===== config.mk =====
export PLATFORM = ihp-sg13g2
export DESIGN_NAME = seq_mult_ctrl_flat
export DESIGN_NICKNAME = d
export VERILOG_FILES = /design/src/rtl/seq_mult_ctrl_if.sv /design/src/rtl/seq_mult_ctrl.sv /design/src/flat_wrapper.sv
export SDC_FILE = /design/constraint.sdc
export NUM_CORES = 1
export LEC_CHECK = 0
export ABC_AREA = 1
export BUFFER_PORTS_ARGS = -buffer_cell sg13g2_buf_2
export CORE_ASPECT_RATIO = 1.1
export CORE_UTILIZATION = 50
export DETAILED_ROUTE_END_ITERATION = 7
export HOLD_SLACK_MARGIN = 0.03
export PLACE_DENSITY = 0.81
export SYNTH_ARGS = -nofsm -noshare
export SYNTH_HDL_FRONTEND = slang
export SYNTH_SLANG_ARGS = --single-unit

===== constraint.sdc =====
create_clock -name clk -period 1.95 [get_ports clk]
set_clock_uncertainty 0.2 [all_clocks]
set_input_delay 0.39 -clock clk [delete_from_list [all_inputs] [get_ports clk]]
set_output_delay 0.39 -clock clk [all_outputs]
set_load 0.03 [all_outputs]

===== src/rtl/seq_mult_ctrl_if.sv =====
// Request/result handshake bundle for seq_mult_ctrl.
// master: requester side (drives operand size, consumes product).
// slave:  the controller.
interface seq_mult_ctrl_if #(
    parameter int unsigned P         = 2,
    parameter int unsigned MAX_WIDTH = 16
);
    localparam int unsigned NMAX = MAX_WIDTH / P;
    localparam int unsigned BSW  = $clog2(NMAX) + 1;

    logic                   in_valid;
    logic                   in_ready;
    logic [BSW-1:0]         bit_size;
    logic                   signed_i;
    logic                   out_valid;
    logic                   out_ready;
    logic [2*MAX_WIDTH-1:0] prod;

    modport master (
        output in_valid, bit_size, signed_i, out_ready,
        input  in_ready, out_valid, prod
    );

    modport slave (
        input  in_valid, bit_size, signed_i, out_ready,
        output in_ready, out_valid, prod
    );
endinterface


===== src/rtl/seq_mult_ctrl.sv =====
// Sequencer and result collector for the digit-serial multiplier datapath.
// Walks the partial-product schedule column by column, drives the datapath
// selects/strobes, and assembles the returned P-bit digits into the product.
// Optional feature: define SEQ_MULT_CTRL_SIGNED_EN to enable Baugh-Wooley
// signed operation (signed_i honoured, correction flags, sign-extended prod).
module seq_mult_ctrl #(
    parameter int unsigned P         = 2,
    parameter int unsigned MAX_WIDTH = 16
) (
    input  logic             clk,
    input  logic             rst_n,
    seq_mult_ctrl_if.slave   bus,
    output logic             start,
    output logic [4*P-1:0]   init_sum,
    output logic [2:0]       mux_sel_a,
    output logic [2:0]       mux_sel_b,
    output logic             count_down,
    output logic             count_last2,
    output logic             last_out,
    output logic             invert_first_bit,
    output logic             invert_second_row,
    output logic             place_one,
    output logic [1:0]       count_shift_input,
    input  logic [P-1:0]     p
);
    localparam int unsigned NMAX = MAX_WIDTH / P;
    localparam int unsigned NW   = $clog2(NMAX) + 1;
    localparam int unsigned PW   = 2 * MAX_WIDTH;

`ifdef SEQ_MULT_CTRL_SIGNED_EN
    localparam bit SignedEn = 1'b1;
`else
    localparam bit SignedEn = 1'b0;
`endif

    typedef logic [NW-1:0] cnt_t;
    typedef logic [2:0]    idx_t;
    typedef enum logic [2:0] {StIdle, StStart, StRun, StLast, StFlush, StDone} state_e;

    state_e        state_q, state_d;
    cnt_t          n_q, n_d;
    logic          sgn_q, sgn_d;
    cnt_t          k_q, k_d;
    idx_t          i_q, i_d;
    cnt_t          dig_q, dig_d;
    logic          cap_q, cap_d;
    logic [PW-1:0] prod_q, prod_d;

    cnt_t n_req, k_nx, last_col;
    idx_t j_cur, i_hi, lo_nx, nm1;
    int unsigned ext_lsb;

    // Zero/oversized requests fall back to the widest operand.
    assign n_req = (bus.bit_size == '0 || bus.bit_size > cnt_t'(NMAX)) ? cnt_t'(NMAX)
                                                                      : bus.bit_size;
    assign j_cur    = idx_t'(k_q) - i_q;
    assign nm1      = idx_t'(n_q - 1'b1);
    assign i_hi     = (k_q < n_q) ? idx_t'(k_q) : nm1;
    assign k_nx     = k_q + 1'b1;
    assign lo_nx    = (k_nx >= n_q) ? idx_t'(k_nx - n_q + 1'b1) : '0;
    assign last_col = cnt_t'({n_q, 1'b0} - 2'd2);
    assign ext_lsb  = 2 * P * 32'(n_q);

    assign bus.in_ready     = (state_q == StIdle);
    assign bus.out_valid    = (state_q == StDone);
    assign bus.prod         = prod_q;
    assign init_sum         = '0;
    assign count_shift_input = '0;

    // Next-state, schedule walk, datapath strobes and digit capture.
    always_comb begin
        state_d           = state_q;
        n_d               = n_q;
        sgn_d             = sgn_q;
        k_d               = k_q;
        i_d               = i_q;
        dig_d             = dig_q;
        prod_d            = prod_q;
        start             = 1'b0;
        mux_sel_a         = '0;
        mux_sel_b         = '0;
        count_down        = 1'b0;
        count_last2       = 1'b0;
        last_out          = 1'b0;
        invert_first_bit  = 1'b0;
        invert_second_row = 1'b0;
        place_one         = 1'b0;

        unique case (state_q)
            StIdle: begin
                if (bus.in_valid) begin
                    n_d     = n_req;
                    sgn_d   = bus.signed_i & SignedEn;
                    prod_d  = '0;
                    dig_d   = '0;
                    state_d = StStart;
                end
            end
            StStart: begin
                start   = 1'b1;
                k_d     = '0;
                i_d     = '0;
                state_d = StRun;
            end
            StRun: begin
                mux_sel_a         = i_q;
                mux_sel_b         = j_cur;
                count_down        = (k_q >= n_q);
                count_last2       = (i_q == i_hi);
                invert_first_bit  = sgn_q && (i_q == nm1) && (j_cur != nm1);
                invert_second_row = sgn_q && (j_cur == nm1) && (i_q != nm1);
                // First pair of column N always has i == 1.
                place_one         = sgn_q && (k_q == n_q) && (i_q == 3'd1);
                if (count_last2) begin
                    if (k_q == last_col) begin
                        state_d = StLast;
                    end else begin
                        k_d = k_nx;
                        i_d = lo_nx;
                    end
                end else begin
                    i_d = i_q + 1'b1;
                end
            end
            StLast: begin
                last_out  = 1'b1;
                // With N=1 there is no column N, so the correction rides on last_out.
                place_one = sgn_q && (n_q == cnt_t'(1));
                state_d   = StFlush;
            end
            StFlush: state_d = StDone;
            StDone: begin
                if (bus.out_ready) state_d = StIdle;
            end
            default: state_d = StIdle;
        endcase

        // The datapath presents a column's digit one cycle after its end strobe.
        cap_d = count_last2 | last_out;
        if (cap_q) begin
            prod_d[dig_q*P +: P] = p;
            dig_d                = dig_q + 1'b1;
        end
        if (state_q == StFlush && sgn_q) begin
            for (int unsigned b = 0; b < PW; b++) begin
                if (b >= ext_lsb) prod_d[b] = p[P-1];
            end
        end
    end

    // State and datapath registers.
    always_ff @(posedge clk or negedge rst_n) begin
        if (!rst_n) begin
            state_q <= StIdle;
            n_q     <= '0;
            sgn_q   <= 1'b0;
            k_q     <= '0;
            i_q     <= '0;
            dig_q   <= '0;
            cap_q   <= 1'b0;
            prod_q  <= '0;
        end else begin
            state_q <= state_d;
            n_q     <= n_d;
            sgn_q   <= sgn_d;
            k_q     <= k_d;
            i_q     <= i_d;
            dig_q   <= dig_d;
            cap_q   <= cap_d;
            prod_q  <= prod_d;
        end
    end
endmodule


===== src/flat_wrapper.sv =====
// flat-port wrapper written by rule: the top's interface ports become plain ports
module seq_mult_ctrl_flat 
#(
    parameter int unsigned P         = 2,
    parameter int unsigned MAX_WIDTH = 16
)
  (clk, rst_n, start, init_sum, mux_sel_a, mux_sel_b, count_down, count_last2, last_out, invert_first_bit, invert_second_row, place_one, count_shift_input, p, bus_in_valid, bus_bit_size, bus_signed_i, bus_out_ready, bus_in_ready, bus_out_valid, bus_prod);
  seq_mult_ctrl_if #(.P(P), .MAX_WIDTH(MAX_WIDTH)) bus_i ();
  input  logic clk;
  input  logic rst_n;
  output logic start;
  output logic [4*P-1:0] init_sum;
  output logic [2:0] mux_sel_a;
  output logic [2:0] mux_sel_b;
  output logic count_down;
  output logic count_last2;
  output logic last_out;
  output logic invert_first_bit;
  output logic invert_second_row;
  output logic place_one;
  output logic [1:0] count_shift_input;
  input  logic [P-1:0] p;
  input wire logic [$bits(bus_i.in_valid)-1:0] bus_in_valid;
  input wire logic [$bits(bus_i.bit_size)-1:0] bus_bit_size;
  input wire logic [$bits(bus_i.signed_i)-1:0] bus_signed_i;
  input wire logic [$bits(bus_i.out_ready)-1:0] bus_out_ready;
  output wire logic [$bits(bus_i.in_ready)-1:0] bus_in_ready;
  output wire logic [$bits(bus_i.out_valid)-1:0] bus_out_valid;
  output wire logic [$bits(bus_i.prod)-1:0] bus_prod;
  assign bus_i.in_valid = bus_in_valid;
  assign bus_i.bit_size = bus_bit_size;
  assign bus_i.signed_i = bus_signed_i;
  assign bus_i.out_ready = bus_out_ready;
  assign bus_in_ready = bus_i.in_ready;
  assign bus_out_valid = bus_i.out_valid;
  assign bus_prod = bus_i.prod;
  seq_mult_ctrl #(.P(P), .MAX_WIDTH(MAX_WIDTH)) u_core (.clk(clk), .rst_n(rst_n), .bus(bus_i), .start(start), .init_sum(init_sum), .mux_sel_a(mux_sel_a), .mux_sel_b(mux_sel_b), .count_down(count_down), .count_last2(count_last2), .last_out(last_out), .invert_first_bit(invert_first_bit), .invert_second_row(invert_second_row), .place_one(place_one), .count_shift_input(count_shift_input), .p(p));
endmodule

Yosys cells after proc, flatten, opt, wreduce, memory -nomap -nowiden
Index checks and enable logic that the tools add are counted.
{"block": "word_totals", "reg_bits": 51, "output_inout_bits": 57, "wordCells": 74}
{"block": "op_classes", "n_addsub": 9, "order_cmp": 4, "n_eq_ne": 13, "n_shift": 2, "muxes": 27, "bitwise_logic": 1, "reduce_logical": 11}
{"operator": "two-way mux 32 bit", "count": 3}
{"operator": "negation 5 -> 34 bit", "count": 1}
{"operator": "variable shift 2 x 34 -> 32 bit (first input constant)", "count": 1}
{"operator": "variable part select 2 x 34 -> 32 bit", "count": 1}
{"operator": "bitwise mux 32 bit", "count": 1}
{"operator": "two-way mux 3 bit", "count": 10}
{"operator": "two-way mux 4 bit", "count": 6}
{"operator": "case mux 3 bit (6 select lines)", "count": 1}
{"operator": "adder 4 x 1 -> 4 bit (second input constant)", "count": 2}
{"operator": "greater-or-equal comparator 4 bit", "count": 2}
{"operator": "case mux 4 bit (2 select lines)", "count": 1}
{"operator": "adder 3 x 1 -> 3 bit (second input constant)", "count": 2}
{"operator": "== test 3 x 2 -> 1 bit (second input constant)", "count": 2}
{"operator": "== test 3 bit (second input constant)", "count": 2}
{"operator": "!= test 2 bit (second input constant)", "count": 3}
{"operator": "case mux 3 bit (2 select lines)", "count": 1}
{"operator": "AND reduction 2 bit", "count": 3}
{"operator": "nonzero test 2 bit", "count": 3}
{"operator": "subtractor 3 bit", "count": 2}
{"operator": "== test 4 bit", "count": 1}
{"operator": "> comparator 4 bit (second input constant)", "count": 1}
{"operator": "zero test 4 bit", "count": 1}
{"operator": "less-than comparator 4 bit", "count": 1}
{"operator": "two-way mux 1 bit", "count": 4}
{"operator": "11 further kinds", "count": 12}

Longest topological paths before layout
Gate-level depths: netlist of run 1.
{"block": "logic_depth", "ltp_word": 7, "depth_mapped": 17, "depth_no_buf": 16}

Least setup slack after synthesis of run 1
OpenSTA, ideal clock, no wires.
{"block": "synth_path", "kind": "register -> output", "start": "reg u_core.k_q[0]", "end": "out count_last2", "t_arrival_ns": 1.127, "t_required_ns": 1.360, "setup_slack_ns": 0.233, "stages_incl_launch_ff": 15, "path_buffers": 1, "cell_sequence": "dfrbpq_1 buf_16 inv_8 nand2_2 nand2_2 nand2_2 nand2_2 nand2_2 nand2_2 nand2_1 nand2_1 nand2_1 nor2_2 nand3_1 inv_1"}
{"block": "synth_between", "elab_chain_len": 4}
{"item": "start, declared", "line": "seq_mult_ctrl.sv:43", "source": "cnt_t k_q, k_d;"}
{"item": "start signal, assigned", "line": "seq_mult_ctrl.sv:166", "source": "k_q <= k_d;"}
{"item": "less-than comparator 4 bit", "line": "seq_mult_ctrl.sv:58", "source": "assign i_hi = (k_q < n_q) ? idx_t'(k_q) : nm1;"}
{"item": "two-way mux 3 bit (*)", "line": "seq_mult_ctrl.sv:58"}
{"item": "== test 3 bit (*)", "line": "seq_mult_ctrl.sv:109", "source": "count_last2 = (i_q == i_hi);"}
{"item": "two-way mux 1 bit (*)", "line": "seq_mult_ctrl.sv:89", "source": "unique case (state_q)"}
{"item": "end, declared", "line": "flat_wrapper.sv:16", "source": "output logic count_last2;"}
Mark *: on every way between the ends. The rest lies on a longest branch, timed or not.

Worst setup path after layout of run 1
{"block": "layout_path", "start": "reg u_core.k_q[1]", "end": "out count_last2"}
Same word-level chain as after synthesis.

==> results of run 1 <==
-- where the power goes --
part           switching, uW  internal [uW]
sequential               136           1720
clock                    216            178
combinational           1090            568
-- worst max-delay path, delay by kind of cell, from the launching register on --
family,cells,cell delay [ns]
and+or+nand+nor,8,0.60
buffers and inverters,4,0.32
DFF,1,0.21
-- registers in the layout (all words and copies together), names as in the netlist --
register,count
u_core.bus.prod,32
u_core.cap_q,1
u_core.dig_q,4
u_core.i_q,3
u_core.k_q,4
u_core.n_q,4
u_core.state_q,3
-- cells in the final DEF, fill, tap and decap left out --
| cell type | n |
|---|---|
| sg13g2_nand3_1 | 36 |
| sg13g2_buf_2 | 54 |
| sg13g2_a21oi_1 | 9 |
| sg13g2_nor2b_1 | 3 |
| sg13g2_a21o_1 | 1 |
| sg13g2_nor2_2 | 5 |
| sg13g2_tielo | 13 |
| sg13g2_buf_4 | 9 |
| sg13g2_dfrbpq_2 | 6 |
| sg13g2_inv_4 | 2 |
| sg13g2_nor3_1 | 11 |
| sg13g2_inv_2 | 2 |
| sg13g2_buf_8 | 1 |
| sg13g2_xor2_1 | 2 |
| sg13g2_nand2_1 | 81 |
| sg13g2_nand2b_1 | 3 |
| sg13g2_o21ai_1 | 61 |
| sg13g2_xnor2_1 | 11 |
| sg13g2_and2_1 | 1 |
| sg13g2_dfrbpq_1 | 45 |
| sg13g2_nand2_2 | 16 |
| sg13g2_a22oi_1 | 1 |
| sg13g2_nand4_1 | 3 |
| sg13g2_nor2_1 | 26 |
| sg13g2_nand3b_1 | 1 |
| sg13g2_inv_1 | 71 |
| sg13g2_nor3_2 | 1 |
| sg13g2_inv_8 | 1 |
| sg13g2_buf_1 | 28 |
-- per-layer routing --
metal	up-vias	wire, um
Metal5	-	0
Metal3	58	4035
Metal4	0	299
Metal1	1506	-
Metal2	1221	5743
-- repair_timing --
action	CTS	global route
endpoints found under the setup margin	1	1
pin swaps	7	2
resized for setup	12	5
setup buffers	8	0
hold buffers	0	0
-- kinds of logic after synthesis --
| logic type | count (synthesis) | share of synthesized area |
|---|---|---|
| and+or+nand+nor | 187 | 0.2803 |
| DFF | 51 | 0.4573 |
| buffers and inverters | 89 | 0.1059 |
| AOI/OAI and AO/OA | 72 | 0.1206 |
| xor gates and xnor gates | 13 | 0.03454 |
| other | 1 | 0.001328 |
-- area by class of cell --
type / instances / area [sq um]
fill: 596 / 4220
sequential: 51 / 2509
multi-input combinational: 272 / 2404
timing repair buffer: 83 / 716.7
inverter: 71 / 413.7
clock buffer: 9 / 130.6
tie: 13 / 94.35
clock inverter: 5 / 27.22
-- metrics by stage --
stage,area [sq um],setup TNS (ns)
6_report,6296,-0.002088
5_1_grt,6296,-0.1196
4_1_cts,6280,0
3_5_place_dp,6024,0
3_3_place_gp,6024,0
2_1_floorplan,5550,0
-- final timing paths --
path | startpoint | endpoint | cells after the start
min reg2reg | u_core.bus.prod[14] | u_core.bus.prod[14] | 2
max | u_core.k_q[1] | count_last2 | 12
max in group asynchronous | rst_n | u_core.bus.prod[5] | 3
min in group asynchronous | rst_n | u_core.state_q[1] | 1
min | u_core.bus.prod[14] | u_core.bus.prod[14] | 2
max reg2reg | u_core.k_q[1] | u_core.i_q[0] | 15
==> run summary, run 1 <==
- output pin — type of destination of the critical path
- 0.4573 — fraction of the yosys area taken by sequential cells
- 0.05 ns — clock transition at the registers of the reported paths
- true — RSZ-0062 raised after global routing
- sg13g2_dfrbpq_1 — Top FF cell, synth
- 0.1629 ns — pre-CTS setup slack
- 1.952 ns — Min Clock Period, post-route
- 0.21 ns — Slowest Stage Delay on Critical Path
- 51 — count of clock tree sinks
- built — clock tree from TritonCTS
- 0 — count of nets left with antenna violations after detail routing
- 0.1925 — share of layout cells above drive strength 1
- 1 — number of synthesis warnings
- 68 — I/O pin count
- 0.1004 ns — Worst Hold Margin
- 0.1057 — GR Metal3 Demand/Resource
- 2 — CTS max path bufs
- 28 — number of rows created at floorplan
- 0.01948 sq mm — Die ar.
- 0.5987 — final standard cell utilization of the core
- Metal2 — Top Usage Layer GRT
- 193 — violation count after the first detailed-routing iteration
- 5 — highest net fanout along the worst path
- 620.9 mW/mm^2 — PwrDens
- 53 — buffers added on ports
- 0.5049 — placer's final routability congestion estimate
- complete, but fails checks — result of the run
- 482 — placed cell count
- inv_4, nor2_2, nor2_2, nand2_2, nand2_2, buf_1, nand3_1, nand3_1, nand2_2, nand3_1, inv_1, buf_8 — list of cells traversed by the critical path
- 3 — maximum level of the CTS H-tree
- 0.9058 — worst max-slew margin expressed relative to the limit
- flop to flop — worst min-delay path category
- 0.2895 uW — static leakage
- 504 — non-filler instance count after layout
- 8.025 mV — Max rail drop VDD
- 0.4573 — share of the synthesized area in the top cell type
- 1.36 ns — arrival time at the worst endpoint
- 0 — Max Transition Viols Final
- 0 — hold violation count in the final report
- negative setup slack — violations in the final reports
- 413 — Mapped Cells
- sg13g2_buf_4 — CTS Root Cell
- 9 — pin count of the biggest net entering global routing
- 0.5195 — initial core utilization
- 19.99 um — wire length per cell
- 10080 um — total detailed-routing wirelength
- 0.07297 — global routing usage summed across all routing layers
- sg13g2_dfrbpq_1 — post-synth top area cell
- 0 — Tapcells
- 3909 uW — total design power
- sg13g2_nand2_1 (86), sg13g2_inv_1 (66), sg13g2_o21ai_1 (61), sg13g2_dfrbpq_1 (51), sg13g2_nand3_1 (36) — Post-synth top cells
- 9 — number of clock buffers inserted by TritonCTS
- 1.001 — share of the clock period used by the worst path
- 2785 — via count of the routed design
- 8157 um — HPWL after detailed placement
- -0.002088 ns — final setup slack of the worst path
- 4 — detailed-router iteration count before antenna repair
- 0.5123 GHz — peak clock frequency supported by timing
- 15.24% — area growth from synthesis to layout
- 1.36 ns — required time reported for the critical path endpoint
- 0.19 ns — setup slack on the worst flop-to-flop path
- 0 — antenna violations before repair
- 0.01052 sq mm — placeable core region
- 0.23 ns — clock insertion delay at the later pin of the skew report
- 0 — number of max-fanout violations in the final report
- 134.7 um — overall die width
- 0 — antenna cells
- 1 — final setup fails
- 0.2361 ns — slew at the pin closest to its max-slew limit
- sg13g2_nand2_1 — most numerous cell in the Yosys netlist
- flop to output pin — path type of the worst setup path
- 2751 — vias in the first global route
- 0 — DRC errors left
- 0 — max-capacitance violation count
- 0 — global routing usage on Metal4
- 16650 um — global-route wire length before repair
- 0.005463 sq mm — Netlist Area Pre-Place
- 0 — overflow left after global routing
- 26 — number of unique standard cell types used by synthesis
- 144.6 um — Die Y-Extent
- 5.526 — Vias per Instance
- 13.23 sq um — per-instance average area after synthesis
- sg13g2_dfrbpq_1 (46%), sg13g2_nand2_1 (11%), sg13g2_o21ai_1 (10%) — top post-synthesis cells by area
- 51 — total of flip-flops plus latches after synthesis
- sg13g2_dfrbpq_2 — library cell contributing the largest single delay on the critical path
- flop — Critical Path Source Type
- 0.1949 — grt Metal2 use
- 512 — count of nets after finishing
Note: power is estimated with default switching activity, not from simulation.
==> run 2: changes to the inputs <==
CORE_UTILIZATION = 30   (was 50)
PLACE_DENSITY = 0.56   (was 0.81)
==> run 2 against run 1 <==
  * The run still ends with negative setup slack unresolved
  * Count of clock-buffer cells in the layout stayed put
  * Wire length is 8.9% higher
  * Final cell count stayed put
  * Largest power group unchanged
==> run summary, run 2 (synthesis results as in run 1) <==
- complete, but fails checks — result of the run
- negative setup slack — violations in the final reports
- 1.36 ns — required time reported for the critical path endpoint, about the same
- 0.006033 sq mm — total placed instance area, +0.15%
- 0 — antenna violations before repair, unchanged
- 0.17 ns — clock insertion delay at the later pin of the skew report, -0.06 ns
- 16 — Reg2Reg Depth, +1
- 512 — count of nets after finishing, unchanged
- 0 — overflow left after global routing, unchanged
- 0.05160 — global routing usage summed across all routing layers, -0.02137
- 2817 — via count of the routed design, +1.1%
- 0 — Max Transition Viols Final, unchanged
- flop — Critical Path Source Type
- flop to flop — worst min-delay path category
- 0 — max-capacitance violation count, unchanged
- 2 — CTS max path bufs, unchanged
- 0.01792 sq mm — placeable core region, +70%
- 37 — number of rows created at floorplan, +32%
- 0.1905 — share of layout cells above drive strength 1, -0.001984
- 7.880 mV — Max rail drop VDD, -1.8%
- 483 — placed cell count, +0.21%
- 0 — count of hold buffers inserted by post-cts repair, unchanged
- 0.25 ns — setup slack on the worst flop-to-flop path, +0.06 ns
- 16.67% — area growth from synthesis to layout
- inv_4, nor2_2, nor2_2, nand2_2, nand2_2, buf_1, nand3_1, nand2_1, nand2_2, nand2_2, nand3_1, inv_1, buf_8 — list of cells traversed by the critical path
- u_core.k_q[1] — startpoint of the worst register-to-register path
- 13 — count of cell instances traversed by the critical path, +1
- 5 — highest net fanout along the worst path, unchanged
- sg13g2_dfrbpq_2 — library cell contributing the largest single delay on the critical path
- 504 — non-filler instance count after layout, unchanged
- -0.0007131 ns — final setup slack of the worst path, +0.001375 ns
- 3 — maximum level of the CTS H-tree, unchanged
- 1.000 — share of the clock period used by the worst path, about the same
- 2820 — vias in the first global route, +2.5%
- 0.9062 — worst max-slew margin expressed relative to the limit, about the same
- 0 — antenna cells, unchanged
- 0 — number of max-fanout violations in the final report, unchanged
- simple AND/OR/NAND/NOR gates — cell family contributing the most delay on the critical path
- 0 — hold violation count in the final report, unchanged
- built — clock tree from TritonCTS
- u_core.k_q[2] — Critical R2R Capture
- 0.02889 sq mm — Die ar., +48%
- 53 — buffers added on ports, unchanged
- 176.5 um — Die Y-Extent, +22%
- 0.03 ns — clock transition at the registers of the reported paths, -0.02 ns
- 10970 um — total detailed-routing wirelength, +8.9%
- 0.5126 GHz — peak clock frequency supported by timing, about the same
- flop to output pin — path type of the worst setup path
- 1233 — number of filler instances in the final layout, +110%
- count_last2 — capture point of the critical path
- true — RSZ-0062 raised after global routing
- u_core.k_q[1] — Crit. Startpoint
- sg13g2_buf_8 — CTS Root Cell
- 0.4925 — placer's final routability congestion estimate, -2.5%
- 0.20 ns — Slowest Stage Delay on Critical Path, about the same
- 0 — DRC errors left, unchanged
- sg13g2_nand2_2 — cell repeated most along the worst path
- sg13g2_nand2_1 — most common cell after layout, fill and taps aside
- 0 — Tapcells, unchanged
- 4 — Buf/Inv on CP, unchanged
- 21.77 um — wire length per cell, +8.9%
- 0.7368 uW — static leakage, +150%
- 4120 uW — total design power, +5.4%
- 9 — number of clock buffers inserted by TritonCTS, unchanged
- 0.3048 — initial core utilization, -0.2147
- 0.002509 sq mm — combined flip-flop and latch cell area, unchanged
- sg13g2_nand2_1 (80), sg13g2_inv_1 (71), sg13g2_o21ai_1 (61) — commonest non-fill, non-tap cells in the layout
- 0 — count of nets left with antenna violations after detail routing, unchanged
- 1.951 ns — Min Clock Period, post-route, -0.001375 ns
- 32 — number of flip-flops in the largest register, unchanged
- 1 — final setup fails, unchanged
- 0.2351 ns — slew at the pin closest to its max-slew limit, -0.001050 ns
- 9 — pin count of the biggest net entering global routing, unchanged
- 51 — count of clock tree sinks, unchanged
- 5.589 — Vias per Instance, +1.1%
- 160 — violation count after the first detailed-routing iteration, -17%
- 68 — I/O pin count, unchanged
- 646.4 mW/mm^2 — PwrDens, +4.1%
- 1.36 ns — arrival time at the worst endpoint, about the same
- 0.002400 sq mm — multi-input logic area, -0.15%
- output pin — type of destination of the critical path
- 4 — detailed-router iteration count before antenna repair, unchanged
- 163.7 um — overall die width, +22%
- 8805 um — HPWL after detailed placement, +7.9%
- 0.006374 sq mm — design area, +1.2%
- 0.1059 ns — pre-CTS setup slack, -0.05702 ns
- -0.0007131 ns — final-layout setup total negative slack, +0.001375 ns
- 17140 um — global-route wire length before repair, +2.9%
## run 2: changes by cell type in the layout (fill, tap and decap cells not counted)
cell            before  now
sg13g2_buf_4         9    0
sg13g2_nor2_1       26   28
sg13g2_buf_8         1   10
sg13g2_nand2_1      81   80
sg13g2_nand2_2      16   17
sg13g2_nor2_2        5    3
## run 2: report_power, final
part           internal (uW)  switching [uW]
clock                    347             257
sequential              1730             137
combinational            562            1090
total                   2640            1480
## run 2: tightest hold or removal path, delay by kind of cell (launching register included)
family	cells	cell delay, ns
buf+inv	1	0.03
compound gates	1	0.05
flops	1	0.18
## run 2: repair_timing
item	CTS	global route
setup buffers	1	6
resized for setup	8	7
hold endpoints to repair	0	0
pin swaps	1	3
setup endpoints to repair	1	1
## run 2: layer usage
metal	GRT usage	share of wire	wire, um	vias to the layer above
Metal4	0.0001568	0.024	263	0
Metal3	0.07697	0.42	4633	58
Metal2	0.1353	0.55	6076	1248
Metal1	-	-	-	1511
Metal5	0	0	0	-
## run 2: layout make-up
| class | count | area share |
|---|---|---|
| flip-flops and latches | 51 | 0.3937 |
| multi-input cells | 272 | 0.3766 |
| repair buffers | 83 | 0.1124 |
| inverters | 71 | 0.06490 |
| clock buffers | 9 | 0.03330 |
| tie cells | 13 | 0.01480 |
| clock inverters | 5 | 0.004270 |
## run 2: worst min path at each step
stage                                   start                  end  slack (ns)  cells after the start
after floorplan                 u_core.k_q[3]        u_core.k_q[3]        0.11                      2
after global placement     u_core.bus.prod[1]   u_core.bus.prod[1]        0.09                      2
after detailed placement  u_core.bus.prod[30]  u_core.bus.prod[30]        0.09                      2
after CTS                  u_core.bus.prod[4]   u_core.bus.prod[4]         0.1                      2
after global routing       u_core.bus.prod[3]   u_core.bus.prod[3]        0.11                      2
final                      u_core.bus.prod[4]   u_core.bus.prod[4]         0.1                      2
## run 2: stage by stage
stage	hold WS [ns]	utilization
after floorplan	0.1058	-
after global placement	0.08972	0.3366
after detailed placement	0.09024	0.3366
after CTS	0.09986	0.3520
after global routing	0.1124	0.3556
final	0.09559	0.3556
==> run 3: changes to the inputs <==
BUFFER_PORTS_ARGS = default   (was -buffer_cell sg13g2_buf_2)
CORE_UTILIZATION = 40   (was 30)
DONT_BUFFER_PORTS = 1   (was default)
PLACE_DENSITY = 0.63   (was 0.56)
==> run 3 against run 2 <==
  * The flow now finishes without violations
  * Final area shrank 8.8%
  * Clock power shrank 32%
  * Maximum frequency grew 0.74%
  * Total power shrank 6.8%
  * Critical path depth is the same
  * Critical path type unchanged
  * Critical endpoint unchanged
==> run summary, run 3 (synthesis results as in run 1) <==
- finished clean — result of the run
- 0 — final setup fails, -1
- 5622 um — wire length the detailed router placed on Metal2, -7.5%
- true — RSZ-0062 raised after global routing
- 0.5164 GHz — peak clock frequency supported by timing, +0.74%
- 68 — I/O pin count, unchanged
- sg13g2_nand2_1 (80), sg13g2_inv_1 (69), sg13g2_o21ai_1 (61) — commonest non-fill, non-tap cells in the layout
- 10050 um — total detailed-routing wirelength, -8.4%
- 2406 uW — Internal Dissipation, -8.9%
- 0.7847 — worst max-slew margin expressed relative to the limit, -0.1216
- 0 — DRC errors left, unchanged
- 6 — highest net fanout along the worst path, +1
- flop to output pin — path type of the worst setup path
- 0 ns — final-layout setup total negative slack, +0.0007131 ns
- 4236 um — wire length on Metal3, -8.6%
- 194 um — routed length on Metal4, -26%
- 22.19 um — wire length per cell, +1.9%
- 51 — count of clock tree sinks, unchanged
- 0.4334 — final standard cell utilization of the core, +0.07784
- 9 — number of clock buffers inserted by TritonCTS, unchanged
- 0.107 — share of total power in the clock network, -0.040
- 0 — hold violation count in the final report, unchanged
- 453 — non-filler instance count after layout, -10%
- 0 — max-capacitance violation count, unchanged
- 0 — Tapcells, unchanged
- 6.410% — area growth from synthesis to layout
- 0 — count of hold buffers inserted by post-cts repair, unchanged
- 3 — maximum level of the CTS H-tree, unchanged
- 0.389 — share of power burned in combinational logic, -0.011
- 0.01341 sq mm — placeable core region, -25%
- 0.4886 uW — static leakage, -34%
- output pin — type of destination of the critical path
- 2 — CTS max path bufs, unchanged
- input pin to asynchronous set/reset pin — worst min-delay path category
- 0.9930 — share of the clock period used by the worst path, -0.007321
- 1.36 ns — required time reported for the critical path endpoint, about the same
- 0.5145 — placer's final routability congestion estimate, +4.5%
- 162 — violation count after the first detailed-routing iteration, +1.3%
- 0.02307 sq mm — Die ar., -20%
- 0 — Max Transition Viols Final, unchanged
- 461 — count of nets after finishing, -10%
- 427 — placed cell count, -12%
- 0.06086 — global routing usage summed across all routing layers, +0.009259
- 2607 — via count of the routed design, -7.5%
- 0.24 ns — clock insertion delay at the later pin of the skew report, +0.07 ns
- 0 — antenna violations before repair, unchanged
- 16020 um — global-route wire length before repair, -6.5%
- 0.09934 — share of layout cells above drive strength 1, -0.09114
- built — clock tree from TritonCTS
- 32 — number of rows created at floorplan, -14%
- 0.4073 — initial core utilization, +0.1025
- 5.755 — Vias per Instance, +3.0%
- 5.558 mV — Max rail drop VDD, -29%
- 0.5399 ns — slew at the pin closest to its max-slew limit, +0.3049 ns
- 0.3731 — Sw Ratio, +0.01392
- 146.4 um — overall die width, -11%
- 660.3 mW/mm^2 — PwrDens, +2.2%
- 1.35 ns — arrival time at the worst endpoint, about the same
- 0 — antenna cells, unchanged
- 0 — buffers added on ports, -100%
- 0.05 ns — clock transition at the registers of the reported paths, +0.02 ns
- 0 — count of nets left with antenna violations after detail routing, unchanged
- 0 — number of max-fanout violations in the final report, unchanged
- 7820 um — HPWL after detailed placement, -11%
- 854 — number of filler instances in the final layout, -31%
- 52 — pin count of the biggest net entering global routing, +43
- 1.936 ns — Min Clock Period, post-route, -0.01428 ns
- 32 — number of flip-flops in the largest register, unchanged
- 157.6 um — Die Y-Extent, -11%
- 4 — detailed-router iteration count before antenna repair, unchanged
- flop — Critical Path Source Type
- sg13g2_nand2_1 — most common cell after layout, fill and taps aside
- 2653 — vias in the first global route, -5.9%
- 1432 uW — switching power of the nets, -3.2%
- 0 — overflow left after global routing, unchanged
- sg13g2_buf_4 — CTS Root Cell
- 0.504 — sequential power share, +0.051
==> run 3: changes by cell type in the layout (fill, tap and decap cells not counted), moves of 2 or more <==
cell / previous run / this run
sg13g2_buf_8: 10 / 0
sg13g2_inv_2: 2 / 5
sg13g2_inv_1: 71 / 69
sg13g2_buf_1: 28 / 32
sg13g2_buf_4: 0 / 9
sg13g2_buf_2: 54 / 0
==> run 3: timing repair <==
action                                  CTS  global route
endpoints found under the setup margin    1             1
pin swaps                                 3             7
setup buffers                             5             7
resized for setup                         8             8
==> run 3: layer usage <==
metal	GRT usage	vias to the layer above	share of wire
Metal5	0	-	0
Metal4	0	0	0.019
Metal3	0.09107	39	0.42
Metal2	0.1622	1165	0.56
Metal1	-	1403	-
==> run 3: worst paths after layout <==
path,from,end,slack [ns],cells past startpoint
worst min-delay path,rst_n,u_core.i_q[2],0.06,0
worst min register to register,u_core.dig_q[0],u_core.dig_q[0],0.16,1
worst max-delay path,u_core.k_q[1],count_last2,0.01,13
max in group asynchronous,rst_n,u_core.n_q[3],1.44,0
min in group clk,bus_bit_size[1],u_core.n_q[1],0.06,2
worst max register to register,u_core.k_q[1],u_core.i_q[0],0.21,17
==> run 3: power by group through the flow <==
stage | clock network (uW) | logic, uW | registers [uW]
after detailed placement | 0 | 1360 | 1960
final | 409 | 1490 | 1930
after floorplan | 0 | 1100 | 1920
after CTS | 423 | 1420 | 1930
after global placement | 0 | 1330 | 1950
after global routing | 467 | 1670 | 1960
==> run 3: final cells by class <==
type | count | area (sq um) | share of cell area
clock buffers | 9 | 130.6 | 0.02247
clock inverters | 5 | 27.22 | 0.004682
inverters | 71 | 413.7 | 0.07116
multi-input cells | 272 | 2404 | 0.4135
flip-flops and latches | 51 | 2511 | 0.4320
tie cells | 13 | 94.35 | 0.01623
repair buffers | 32 | 232.2 | 0.03995
==> run 3: stage by stage <==
stage / setup slack (ns) / hold WS [ns] / total power [uW] / cell area (sq um)
after floorplan: 0.2329 / 0.1058 / 3019 / 5550
after global routing: -0.09856 / 0.03436 / 4095 / 5813
final: 0.01356 / 0.05502 / 3839 / 5813
after global placement: 0.1668 / 0.1405 / 3287 / 5527
after CTS: 0.01215 / 0.04263 / 3778 / 5739
after detailed placement: 0.1402 / 0.1389 / 3317 / 5527
==> run 3: worst max-delay path, cell delays in order, from the launching register on <==
cell	delay, ns
sg13g2_dfrbpq_2	0.21
sg13g2_inv_4	0.04
sg13g2_nor2_2	0.07
sg13g2_nor2_2	0.04
sg13g2_nand2_2	0.03
sg13g2_nand2_2	0.10
sg13g2_nand2_2	0.08
sg13g2_buf_1	0.09
sg13g2_nand2_2	0.06
sg13g2_nand2_2	0.04
sg13g2_nand2_2	0.05
sg13g2_nand2_2	0.06
sg13g2_nand3_1	0.14
sg13g2_inv_2	0.12
